`config.mk`:
```
export PLATFORM = ihp-sg13g2
export DESIGN_NAME = arb_wr_fifo
export DESIGN_NICKNAME = d
export VERILOG_FILES = /design/src/rtl/arb_wr_fifo.sv
export SDC_FILE = /design/constraint.sdc
export NUM_CORES = 1
export LEC_CHECK = 0
export ABC_AREA = 0
export BUFFER_PORTS_ARGS = -buffer_cell sg13g2_buf_2
export CAP_MARGIN = 40
export CORE_ASPECT_RATIO = 1.1
export CORE_MARGIN = 24
export CORE_UTILIZATION = 50
export CTS_BUF_LIST = sg13g2_buf_16
export DETAILED_ROUTE_END_ITERATION = 7
export HOLD_SLACK_MARGIN = 0.05
export PLACE_DENSITY_LB_ADDON = 0.3
export SLEW_MARGIN = 20
export SYNTH_ARGS = -nofsm -noshare
export SYNTH_HDL_FRONTEND = slang
export SYNTH_SLANG_ARGS = --single-unit
```
`constraint.sdc`:
```
create_clock -name clk -period 4.45 [get_ports clk]
set_input_delay 0.6675 -clock clk [delete_from_list [all_inputs] [get_ports clk]]
set_output_delay 0.6675 -clock clk [all_outputs]
set_load 0.02 [all_outputs]
```
`src/rtl/arb_wr_fifo.sv`:
```
// -----------------------------------------------------------------------------
// arb_wr_fifo
//   Show-ahead write FIFO between an arbiter and master 0. It also tracks
//   master-0 frames: a frame of frame_len words starts on the first pop, and
//   mstr0_cmplt pulses for one cycle after the frame's last word is popped.
//
// Ports
//   clk, rst_n        clock, asynchronous active-low reset
//   clear             synchronous flush of FIFO, overflow flag and frame FSM
//   wr_en/wr_data/wr_mode   arbiter push (32-bit word + 2-bit mode tag)
//   fifo_full/fifo_almost_full  occupancy == DEPTH / occupancy >= AF_LEVEL
//   rd_valid/rd_ready/rd_data/rd_mode  show-ahead head word, pop on handshake
//   frame_len         words per frame, sampled when a frame starts
//   mstr0_cmplt       one-cycle frame completion pulse
//   level             current occupancy
//   overflow          sticky: write attempted while full
// -----------------------------------------------------------------------------
module arb_wr_fifo #(
  parameter int unsigned DEPTH    = 16,
  parameter int unsigned AF_LEVEL = 14,
  localparam int unsigned AW      = $clog2(DEPTH)
) (
  input  logic          clk,
  input  logic          rst_n,
  input  logic          clear,
  input  logic          wr_en,
  input  logic [31:0]   wr_data,
  input  logic [1:0]    wr_mode,
  output logic          fifo_full,
  output logic          fifo_almost_full,
  output logic          rd_valid,
  input  logic          rd_ready,
  output logic [31:0]   rd_data,
  output logic [1:0]    rd_mode,
  input  logic [15:0]   frame_len,
  output logic          mstr0_cmplt,
  output logic [AW:0]   level,
  output logic          overflow
);

  localparam logic [AW:0] PTR_ONE  = (AW+1)'(1);
  localparam logic [AW:0] AF_THRSH = (AW+1)'(AF_LEVEL);

  typedef enum logic [1:0] {
    S_IDLE,
    S_XFER,
    S_DONE
  } state_e;

  // Pointers carry one extra wrap bit so full and empty are distinguishable.
  logic [AW:0]  wr_ptr_q, rd_ptr_q;
  logic [33:0]  mem_q [DEPTH];
  logic         overflow_q;
  logic         push, pop;

  state_e       state_q, state_d;
  logic [15:0]  beat_q, beat_d;
  logic [15:0]  len_q, len_d;

  // ---------------------------------------------------------------------------
  // Occupancy and status
  // ---------------------------------------------------------------------------
  assign level            = wr_ptr_q - rd_ptr_q;
  assign rd_valid         = (wr_ptr_q != rd_ptr_q);
  assign fifo_full        = (wr_ptr_q[AW] != rd_ptr_q[AW]) &&
                            (wr_ptr_q[AW-1:0] == rd_ptr_q[AW-1:0]);
  assign fifo_almost_full = (level >= AF_THRSH);
  assign overflow         = overflow_q;

  // A pop on a full FIFO does not make room for a same-cycle write: the write
  // is judged against the occupancy at the start of the cycle.
  assign push = wr_en && !fifo_full && !clear;
  assign pop  = rd_valid && rd_ready && !clear;

  // Head entry shown combinationally, no read latency.
  assign {rd_mode, rd_data} = mem_q[rd_ptr_q[AW-1:0]];

  // ---------------------------------------------------------------------------
  // Storage
  // ---------------------------------------------------------------------------
  // NOTE: the storage array has no reset; only pointers define validity, so
  // clearing it would cost logic without changing any observable behaviour.
  always_ff @(posedge clk) begin
    if (push) begin
      mem_q[wr_ptr_q[AW-1:0]] <= {wr_mode, wr_data};
    end
  end

  // ---------------------------------------------------------------------------
  // Pointers and sticky overflow
  // ---------------------------------------------------------------------------
  // NOTE: state registers use non-blocking assignments so every flop samples
  // pre-edge values regardless of process evaluation order.
  always_ff @(posedge clk or negedge rst_n) begin
    if (!rst_n) begin
      wr_ptr_q   <= '0;
      rd_ptr_q   <= '0;
      overflow_q <= 1'b0;
    end else if (clear) begin
      wr_ptr_q   <= '0;
      rd_ptr_q   <= '0;
      overflow_q <= 1'b0;
    end else begin
      if (push) wr_ptr_q <= wr_ptr_q + PTR_ONE;
      if (pop)  rd_ptr_q <= rd_ptr_q + PTR_ONE;
      if (wr_en && fifo_full) overflow_q <= 1'b1;
    end
  end

  // ---------------------------------------------------------------------------
  // Frame FSM
  // ---------------------------------------------------------------------------
  always_ff @(posedge clk or negedge rst_n) begin
    if (!rst_n) begin
      state_q <= S_IDLE;
      beat_q  <= '0;
      len_q   <= '0;
    end else begin
      state_q <= state_d;
      beat_q  <= beat_d;
      len_q   <= len_d;
    end
  end

  // NOTE: every always_comb output gets a default first so no path leaves it
  // unassigned, which would otherwise infer a latch.
  always_comb begin
    state_d = state_q;
    beat_d  = beat_q;
    len_d   = len_q;
    if (clear) begin
      state_d = S_IDLE;
      beat_d  = '0;
    end else begin
      unique case (state_q)
        // DONE behaves like IDLE except that it never persists: a pop in DONE
        // is beat 1 of the next frame, otherwise the FSM falls back to IDLE.
        S_IDLE, S_DONE: begin
          if (state_q == S_DONE) state_d = S_IDLE;
          if (pop && frame_len != 16'd0) begin
            len_d   = frame_len;
            beat_d  = 16'd1;
            state_d = (frame_len == 16'd1) ? S_DONE : S_XFER;
          end
        end
        S_XFER: begin
          if (pop) begin
            beat_d = beat_q + 16'd1;
            if (beat_d == len_q) state_d = S_DONE;
          end
        end
        default: state_d = S_IDLE;
      endcase
    end
  end

  assign mstr0_cmplt = (state_q == S_DONE);

endmodule

```
==> results of run 1 <==
## metrics by stage
step                      area [um^2]  total power [W]  std cells  hold slack [ns]
after CTS                       58950          0.01478       2545           0.2847
after detailed placement        54540          0.01003       2447           0.2806
after global placement          54540         0.009988       2447           0.2738
after global routing            58950          0.01510       2545           0.3170
final                           58950          0.01472       2545           0.2860
after floorplan                 54880         0.009596       2340           0.2835
## Yosys cell counts
master    number  area share
a21o_1         2     0.00050
a21oi_1       17      0.0030
a21oi_2        1     0.00028
a221oi_1       1     0.00028
a22oi_1        3     0.00064
and2_1         6      0.0011
and3_1         4      0.0010
and4_1         7      0.0020
buf_1        119       0.017
buf_16        15       0.013
buf_2         20      0.0036
buf_4         37       0.011
buf_8         26       0.012
dfrbpq_1     589        0.57
inv_1         12      0.0013
mux2_1       560        0.20
mux4_1       170        0.13
nand2_1       30      0.0043
nand2_2        1     0.00021
nand2b_1       8      0.0014
nand2b_2       1     0.00028
nand3_1       20      0.0036
nand4_1        6      0.0013
nor2_1        33      0.0047
nor2_2         2     0.00043
nor2b_1        8      0.0014
nor3_1         8      0.0014
nor3_2         1     0.00032
nor4_1        11      0.0024
nor4_2         2     0.00085
o21ai_1       37      0.0066
or4_1          3     0.00085
tiehi          1     0.00014
xnor2_1       26      0.0074
xor2_1        10      0.0028
## layer usage
layer / routed length, um / share of wire / GRT usage
Metal5: 0 / 0 / 0
Metal4: 1368 / 0.015 / 0.001360
Metal3: 40330 / 0.45 / 0.1406
Metal2: 48340 / 0.54 / 0.2105
## registers in the layout, indices dropped and copies added (netlist names)
| register | count |
|---|---|
| state_q | 2 |
| overflow | 1 |
| mem_q | 544 |
| beat_q | 16 |
| rd_ptr_q | 5 |
| wr_ptr_q | 5 |
| len_q | 16 |
## worst max-delay path, cell delays in order (launching register included)
cell,delay [ns]
dfrbpq_1,0.26
buf_1,0.28
buf_2,0.26
buf_1,0.24
buf_1,0.30
buf_1,0.39
mux4_1,0.33
mux4_1,0.23
buf_2,0.12
## power by group through the flow
stage | registers, W | logic [W] | clock network [W]
3_5_place_dp | 0.00813 | 0.00191 | 0
4_1_cts | 0.00807 | 0.00192 | 0.00479
3_3_place_gp | 0.00811 | 0.00187 | 0
6_report | 0.00807 | 0.00190 | 0.00475
5_1_grt | 0.00811 | 0.00203 | 0.00497
2_1_floorplan | 0.00803 | 0.00156 | 0
## how the worst min path moves through the flow
stage                                      start                     end  slack, ns  cells past startpoint
after CTS                   overflow$_DFFE_PN0P_    overflow$_DFFE_PN0P_       0.28                      2
after global routing        overflow$_DFFE_PN0P_    overflow$_DFFE_PN0P_       0.32                      2
final                       overflow$_DFFE_PN0P_    overflow$_DFFE_PN0P_       0.29                      2
after detailed placement    overflow$_DFFE_PN0P_    overflow$_DFFE_PN0P_       0.28                      2
after floorplan           beat_q[15]$_DFFE_PN0P_  beat_q[15]$_DFFE_PN0P_       0.28                      1
after global placement      overflow$_DFFE_PN0P_    overflow$_DFFE_PN0P_       0.27                      2
## cell type report
type | instances | area (um^2)
clock buffers | 97 | 4400
clock inverters | 1 | 10.89
fillers | 4662 | 41130
inverters | 12 | 65.32
multi-input cells | 978 | 19140
flip-flops and latches | 589 | 28850
tie cells | 544 | 3948
repair buffers | 324 | 2533
## cell families (layout without fill, tap and decap cells)
family	after synthesis	in the layout	synth area share
mux	730	730	0.3266
flops	589	589	0.5664
buf+inv	229	434	0.05774
simple gates	151	151	0.02746
compound gates	61	61	0.01132
xor+xnor	36	36	0.01026
other cells	1	544	0.0001425
## placed cells by master (no fill, tap or decap), drive strengths merged
master / n
mux4: 170
a22oi: 3
nand3: 20
or4: 3
o21ai: 37
a21o: 2
dfrbpq: 589
and3: 4
a21oi: 18
tiehi: 544
nor2b: 8
xnor2: 26
a221oi: 1
nand2: 31
and4: 7
and2: 6
mux2: 560
buf: 421
inv: 13
nand4: 6
nor4: 13
nor3: 9
nand2b: 9
nor2: 35
xor2: 10
==> summary.txt, run 1 <==
Yosys
  • Cells after synthesis: 1,797
  • Warnings from Yosys: 1
  • Sequential area share after synthesis: 0.5664
  • Avg Cell Area, Syn: 28.35 um^2
  • Synthesis-stage register bit count: 589
  • Synth unique cells: 35
  • Synth Cell Area: 50,940 um^2

Die
  • Row count: 87
  • Die area: 134,900 um^2
  • Initial Util: 0.5090
  • Die H: 382.8 um
  • Ports: 99
  • TAP cells: 0
  • CORE AREA: 100,100 um^2
  • Die X: 352.3 um

Clocking
  • CTS resizes: 0
  • Sink Count: 589
  • Root buf cell: buf_16
  • Post-CTS Setup Inserts: 0
  • Skew-Pair Late Insertion Delay: 0.34 ns
  • H-tree Lvls: 4
  • CTS Buf Count: 91
  • Hold buffer count at cts: 0
  • Clk slew on worst S/H paths: 0.02 ns
  • CTS tree: done
  • Clk buf depth: 3

Route
  • Routed WL: 90,040 um
  • Drt first pass iters: 5
  • Vias: 15,880
  • WL per Instance: 35.38 um
  • Drt via density: 6.238
  • 1st-iter DRT viols: 753
  • DRC viols: 0
  • Final ANT Viol Nets: 0

STA
  • Post-layout worst setup margin: 1.036 ns
  • Max-fanout violation count: 1
  • Crit path time final: 3.414 ns
  • FMAX: 292.9 MHz
  • Fin Clk Skew: 0.005473 ns
  • Worst rel slew slack: 0.5400
  • Max-slew violation count: 0
  • Setup tns final: 0 ns
  • Fin crit share: 0.7671
  • Pin slew with the least headroom to its limit: 1.153 ns
  • Hold Fails Final Rpt: 0
  • Setup Viol. Count Final: 0
  • RSZ-0062 raised after global routing: false

Critical path
  • Req. time, crit path: 3.78 ns
  • R2r endpoint: mem_q[0][13]$_DFFE_PP_
  • Worst setup path endpoint: rd_data[3]
  • CP Launch Type: flip-flop
  • Worst Path Max Fanout: 8
  • Crit Path Category: reg2out
  • Crit Reg-Reg Startpoint: rd_ptr_q[3]$_DFFE_PN0P_
  • Critical Path Start: rd_ptr_q[0]$_DFFE_PN0P_
  • Critical Path AT: 2.75 ns
  • CP Capture Type: output pin
  • Reg2reg setup slack: 1.57 ns
  • Worst reg-to-reg path cell count: 8

Run status
  • Status: complete, but fails checks
  • Failing checks: max-fanout violations

Placement
  • GPL Wtd Cong: 0.4720
  • HPWL Detailed: 65,690 um
  • Place WS: 1.375 ns
  • Number of port buffers: 98

Pwr
  • PwrDens: 249.8 nW/um^2
  • Psw: 0.002513 W
  • Part of the power in combinational logic: 0.129
  • Leak: 2998 nW
  • Cell internal pwr: 0.01221 W
  • Sw Share: 0.1707
  • Clk network pwr share: 0.323
  • Flop pwr share: 0.548
  • Worst IR Drop VDD: 2.630 mV

GRT
  • Initial antenna violation count: 0
  • Global-route wire length before repair: 134,800 um
  • Vias in the first global route: 17,370
  • Largest net degree at the start of global routing: 17
  • GRT Overall Usage: 0.08656
  • Remaining Overflow, GRT: 0

Cells and area
  • Post-layout nets: 2,595
  • Syn-to-layout area delta: 15.72%
  • Antenna cells: 0
  • Share of layout cells above drive strength 1: 0.08094
  • Final Core Density: 0.5890

Min path
  • HP Class: reg2reg

Run
  • Max_cap viols: 0
(Power assumes the default switching activity.)
==> run 2, diff against run 1 <==
clock period = 3.37 ns   (was 4.45 ns; I/O delays follow)
==> summary.txt, run 2 (synthesis gave the netlist of run 1 again) <==
Run status
  • Status: complete, but fails checks
  • Failing checks: max-fanout violations

Route
  • Routed WL: 91,270 um (+1.4%)
  • Metal3 WL post-DR: 41,520 um (+2.9%)
  • Drt via density: 6.223 (-0.23%)
  • Top sig layer: Metal4
  • Vias: 15,900 (+0.16%)
  • DR WL Metal4: 1104 um (-19%)
  • 1st-iter DRT viols: 590 (-22%)
  • WL per Instance: 35.72 um (+0.97%)
  • Final ANT Viol Nets: 0 (unchanged)
  • WL Metal2: 48,650 um (+0.64%)
  • DRC viols: 0 (unchanged)
  • Drt first pass iters: 4 (-1)

Clocking
  • Clk slew on worst S/H paths: 0.02 ns (about the same)
  • Skew-Pair Late Insertion Delay: 0.34 ns (about the same)
  • H-tree Lvls: 4 (unchanged)
  • Root buf cell: buf_16
  • CTS tree: done
  • Sink Count: 589 (unchanged)
  • CTS Buf Count: 91 (unchanged)
  • Post-CTS Setup Inserts: 0 (unchanged)
  • Clk buf depth: 3 (unchanged)
  • CTS resizes: 0 (unchanged)
  • Hold buffer count at cts: 0 (unchanged)

Critical path
  • Worst reg-to-reg path cell count: 8 (unchanged)
  • Critical Path Start: rd_ptr_q[1]$_DFFE_PN0P_
  • R2r endpoint: mem_q[15][2]$_DFFE_PP_
  • Worst setup path endpoint: rd_data[22]
  • Worst Path Max Fanout: 8 (unchanged)
  • Crit Path Category: reg2out
  • CP Capture Type: output pin
  • Reg2reg setup slack: 0.77 ns (-0.80 ns)
  • Crit Reg-Reg Startpoint: rd_ptr_q[3]$_DFFE_PN0P_
  • Critical Path AT: 2.36 ns (-0.39 ns)
  • CP Launch Type: flip-flop
  • Req. time, crit path: 2.86 ns (-0.92 ns)

Die
  • Row count: 87 (unchanged)
  • Die area: 134,900 um^2 (unchanged)
  • Die X: 352.3 um (unchanged)
  • CORE AREA: 100,100 um^2 (unchanged)
  • Die H: 382.8 um (unchanged)
  • Ports: 99 (unchanged)
  • TAP cells: 0 (unchanged)
  • Initial Util: 0.5090 (unchanged)

Placement
  • Number of port buffers: 98 (unchanged)
  • DP Area: 54,670 um^2 (+0.24%)
  • Place WS: 0.7515 ns (-0.6233 ns)
  • GPL Wtd Cong: 0.4741 (+0.44%)
  • HPWL Detailed: 66,630 um (+1.4%)
  • Placed cell count: 2,457 (+0.41%)

Run
  • Max_cap viols: 0 (unchanged)

Cells and area
  • Syn-to-layout area delta: 15.98%
  • Most frequent cells in the layout: 589 x dfrbpq_1, 560 x mux2_1, 544 x tiehi
  • Max reg flops: 544 (unchanged)
  • Fillers: 4,646 (-0.34%)
  • Design area: 59,080 um^2 (+0.22%)
  • Share of layout cells above drive strength 1: 0.08845 (+0.007511)
  • Antenna cells: 0 (unchanged)
  • Finished Layout Cells: 2,555 (+0.39%)
  • Post-layout nets: 2,605 (+0.39%)
  • Commonest non-fill, non-tap cell in the layout: dfrbpq_1

STA
  • Max-slew violation count: 0 (unchanged)
  • Worst rel slew slack: 0.6661 (+0.1262)
  • FMAX: 349.0 MHz
  • Fin Clk Skew: 0.01218 ns (+0.006710 ns)
  • Crit path time final: 2.865 ns
  • Hold Fails Final Rpt: 0 (unchanged)
  • Pin slew with the least headroom to its limit: 0.8371 ns (-0.3163 ns)
  • Setup tns final: 0 ns (unchanged)
  • Post-layout worst setup margin: 0.5046 ns (-0.5318 ns)
  • Hold slack: 0.2902 ns (+0.004232 ns)
  • RSZ-0062 raised after global routing: false
  • Max-fanout violation count: 1 (unchanged)
  • Fin crit share: 0.8503
  • Setup Viol. Count Final: 0 (unchanged)

GRT
  • Remaining Overflow, GRT: 0 (unchanged)
  • Vias in the first global route: 17,420 (+0.30%)
  • GRT Overall Usage: 0.08789 (+0.001327)
  • Initial antenna violation count: 0 (unchanged)
  • Largest net degree at the start of global routing: 17 (unchanged)
  • Global-route wire length before repair: 136,900 um (+1.5%)

Pwr
  • Leak: 2995 nW (-0.11%)
  • PwrDens: 329.3 nW/um^2 (+32%)
  • Worst IR Drop VDD: 4.110 mV (+56%)

Min path
  • HP Class: reg2reg
==> run 2: cell count changes in the layout (fill, tap and decap cells not counted) <==
cell   previous run  this run
buf_2           100       116
buf_4             0         4
buf_1           224       214
==> run 2: worst min path at each step <==
stage,start,to,cells past startpoint
floorplan,beat_q[15]$_DFFE_PN0P_,beat_q[15]$_DFFE_PN0P_,1
global placement,overflow$_DFFE_PN0P_,overflow$_DFFE_PN0P_,2
detailed placement,overflow$_DFFE_PN0P_,overflow$_DFFE_PN0P_,2
CTS,frame_len[8],len_q[8]$_DFFE_PN0P_,3
global route,frame_len[8],len_q[8]$_DFFE_PN0P_,3
finish,overflow$_DFFE_PN0P_,overflow$_DFFE_PN0P_,2
==> run 2: final cells by class <==
class	count	area, um^2	share of cell area
tie cells	544	3948	0.06683
inverters	12	65.32	0.001106
multi-input cells	978	19140	0.3239
flip-flops and latches	589	28850	0.4884
clock inverters	1	10.89	0.0001843
clock buffers	97	4400	0.07448
repair buffers	334	2664	0.04508
==> run 2: worst max-delay path, cell delays in order (launching register included) <==
cell      delay [ns]
dfrbpq_1        0.21
buf_1           0.25
buf_1           0.26
buf_1           0.27
buf_1           0.26
buf_1           0.28
mux4_1          0.21
mux4_1          0.19
buf_2           0.11
==> run 2: metrics by stage <==
step	utilization	total power, W
after floorplan	-	0.01267
after global placement	0.5462	0.01319
after detailed placement	0.5462	0.01325
after CTS	0.5903	0.01952
after global routing	0.5903	0.01996
final	0.5903	0.01945
==> run 2: metal layers <==
| layer | vias up | global-route usage |
|---|---|---|
| Metal5 | - | 0 |
| Metal4 | 0 | 0.0005563 |
| Metal2 | 7508 | 0.2115 |
| Metal3 | 184 | 0.1452 |
| Metal1 | 8209 | - |
==> run 2: power breakdown <==
group,internal [W],switching [W]
sequential,0.0104,0.000270
clock,0.00418,0.00210
combinational,0.00155,0.000964
total,0.0161,0.00333
==> run 3, diff against run 2 <==
RECOVER_POWER = 25   (was default)
SKIP_LAST_GASP = 1   (was default)
==> summary.txt, run 3 (synthesis gave the netlist of run 1 again) <==
STA
  • FMAX: 350.1 MHz (+0.31%)
  • RSZ-0062 raised after global routing: false
  • Max-fanout violation count: 1 (unchanged)
  • Setup Viol. Count Final: 0 (unchanged)
  • Setup tns final: 0 ns (unchanged)
  • Max-slew violation count: 0 (unchanged)
  • Worst rel slew slack: 0.6673 (+0.001156)
  • Fin crit share: 0.8476 (-0.002625)
  • Hold Fails Final Rpt: 0 (unchanged)
  • Pin slew with the least headroom to its limit: 0.8342 ns (-0.002900 ns)
  • Crit path time final: 2.857 ns (-0.008846 ns)
  • Fin Clk Skew: 0.01184 ns (-0.0003461 ns)

Cells and area
  • Most frequent cells in the layout: 589 x dfrbpq_1, 560 x mux2_1, 544 x tiehi
  • Fillers: 4,649 (+0.065%)
  • Share of layout cells above drive strength 1: 0.08297 (-0.005479)
  • Final Core Density: 0.5899 (about the same)
  • Max reg flops: 544 (unchanged)
  • Commonest non-fill, non-tap cell in the layout: dfrbpq_1
  • Syn-to-layout area delta: 15.89% (about the same)
  • Antenna cells: 0 (unchanged)
  • Post-layout nets: 2,605 (unchanged)

Clocking
  • Clk slew on worst S/H paths: 0.02 ns (about the same)
  • CTS resizes: 0 (unchanged)
  • CTS Buf Count: 91 (unchanged)
  • Sink Count: 589 (unchanged)
  • Skew-Pair Late Insertion Delay: 0.34 ns (about the same)
  • H-tree Lvls: 4 (unchanged)
  • Hold buffer count at cts: 0 (unchanged)
  • Clk buf depth: 3 (unchanged)
  • CTS tree: done
  • Root buf cell: buf_16
  • Post-CTS Setup Inserts: 0 (unchanged)

Die
  • TAP cells: 0 (unchanged)
  • Die X: 352.3 um (unchanged)
  • CORE AREA: 100,100 um^2 (unchanged)
  • Die H: 382.8 um (unchanged)
  • Die area: 134,900 um^2 (unchanged)
  • Initial Util: 0.5090 (unchanged)
  • Row count: 87 (unchanged)
  • Ports: 99 (unchanged)

GRT
  • GRT Overall Usage: 0.08789 (unchanged)
  • Remaining Overflow, GRT: 0 (unchanged)
  • Initial antenna violation count: 0 (unchanged)
  • Vias in the first global route: 17,420 (unchanged)
  • Global-route wire length before repair: 136,900 um (unchanged)
  • Largest net degree at the start of global routing: 17 (unchanged)

Pwr
  • Worst IR Drop VDD: 5.050 mV (+23%)
  • PwrDens: 329.4 nW/um^2 (about the same)
  • Psw: 0.003327 W (-0.12%)
  • Flop pwr share: 0.548 (about the same)
  • Sw Share: 0.1711 (about the same)
  • Clk network pwr share: 0.323 (about the same)
  • Leak: 2997 nW (about the same)
  • Cell internal pwr: 0.01612 W (about the same)
  • Part of the power in combinational logic: 0.129 (about the same)

Min path
  • HP Start: overflow$_DFFE_PN0P_
  • HP Class: reg2reg

Route
  • 1st-iter DRT viols: 638 (+8.1%)
  • Drt via density: 6.195 (-0.46%)
  • DRC viols: 0 (unchanged)
  • Vias: 15,830 (-0.46%)
  • Routed WL: 91,170 um (-0.11%)
  • Final ANT Viol Nets: 0 (unchanged)
  • Drt first pass iters: 4 (unchanged)
  • WL per Instance: 35.68 um (-0.11%)

Critical path
  • CP Capture Type: output pin
  • Req. time, crit path: 2.86 ns (about the same)
  • Critical Path AT: 2.35 ns (about the same)
  • Critical Path Start: rd_ptr_q[0]$_DFFE_PN0P_
  • CP Launch Type: flip-flop
  • Crit Path Category: reg2out
  • Worst Path Max Fanout: 8 (unchanged)
  • Crit Reg-Reg Startpoint: rd_ptr_q[3]$_DFFE_PN0P_

Placement
  • GPL Wtd Cong: 0.4741 (unchanged)
  • Number of port buffers: 98 (unchanged)
  • HPWL Detailed: 66,630 um (unchanged)

Run status
  • Status: complete, but fails checks
  • Failing checks: max-fanout violations

Run
  • Max_cap viols: 0 (unchanged)
-- run 3: worst paths after layout --
check / to / slack, ns / cells past startpoint
min reg2reg: overflow$_DFFE_PN0P_ / 0.29 / 2
max: rd_data[13] / 0.51 / 7
min: overflow$_DFFE_PN0P_ / 0.29 / 2
min in group asynchronous: len_q[12]$_DFFE_PN0P_ / 0.40 / 1
max in group asynchronous: beat_q[4]$_DFFE_PN0P_ / 2.12 / 4
max reg2reg: mem_q[15][2]$_DFFE_PP_ / 0.65 / 8
-- run 3: worst max-delay path: stages (launching register included) --
cell	delay [ns]
dfrbpq_1	0.22
buf_1	0.18
buf_1	0.29
buf_1	0.29
buf_1	0.38
mux4_1	0.33
mux4_1	0.22
buf_2	0.11
-- run 3: area by class of cell --
| class | instances | area [um^2] | share of cell area |
|---|---|---|---|
| Tie cell | 544 | 3948 | 0.06688 |
| Clock buffer | 97 | 4400 | 0.07454 |
| Inverter | 12 | 65.32 | 0.001107 |
| Timing Repair Buffer | 334 | 2647 | 0.04484 |
| Multi-Input combinational cell | 978 | 19110 | 0.3237 |
| Sequential cell | 589 | 28850 | 0.4888 |
| Clock inverter | 1 | 10.89 | 0.0001844 |
-- run 3: routing by layer --
| layer | vias up | track usage | wire (um) |
|---|---|---|---|
| Metal1 | 8209 | - | - |
| Metal2 | 7438 | 0.2115 | 48650 |
| Metal3 | 181 | 0.1452 | 41450 |
| Metal4 | 0 | 0.0005563 | 1067 |
| Metal5 | - | 0 | 0 |
-- run 3: power by group through the flow --
stage	Combinational [W]	Sequential, W	Clock, W
floorplan	0.00206	0.0106	0
global placement	0.00249	0.0107	0
detailed placement	0.00252	0.0107	0
CTS	0.00254	0.0107	0.00632
global route	0.00268	0.0107	0.00657
finish	0.00251	0.0107	0.00628
-- run 3: stage by stage --
stage               instance area (um^2)  std cells  setup slack, ns  total power [W]  hold WS [ns]
detailed placement                 54670       2457           0.7515          0.01325        0.2827
global route                       59030       2555           0.2761          0.01996        0.2558
global placement                   54670       2457           0.8140          0.01319        0.2794
floorplan                          54880       2340            1.597          0.01267        0.2835
finish                             59030       2555           0.5134          0.01945        0.2888
CTS                                59080       2555           0.4669          0.01952        0.2867
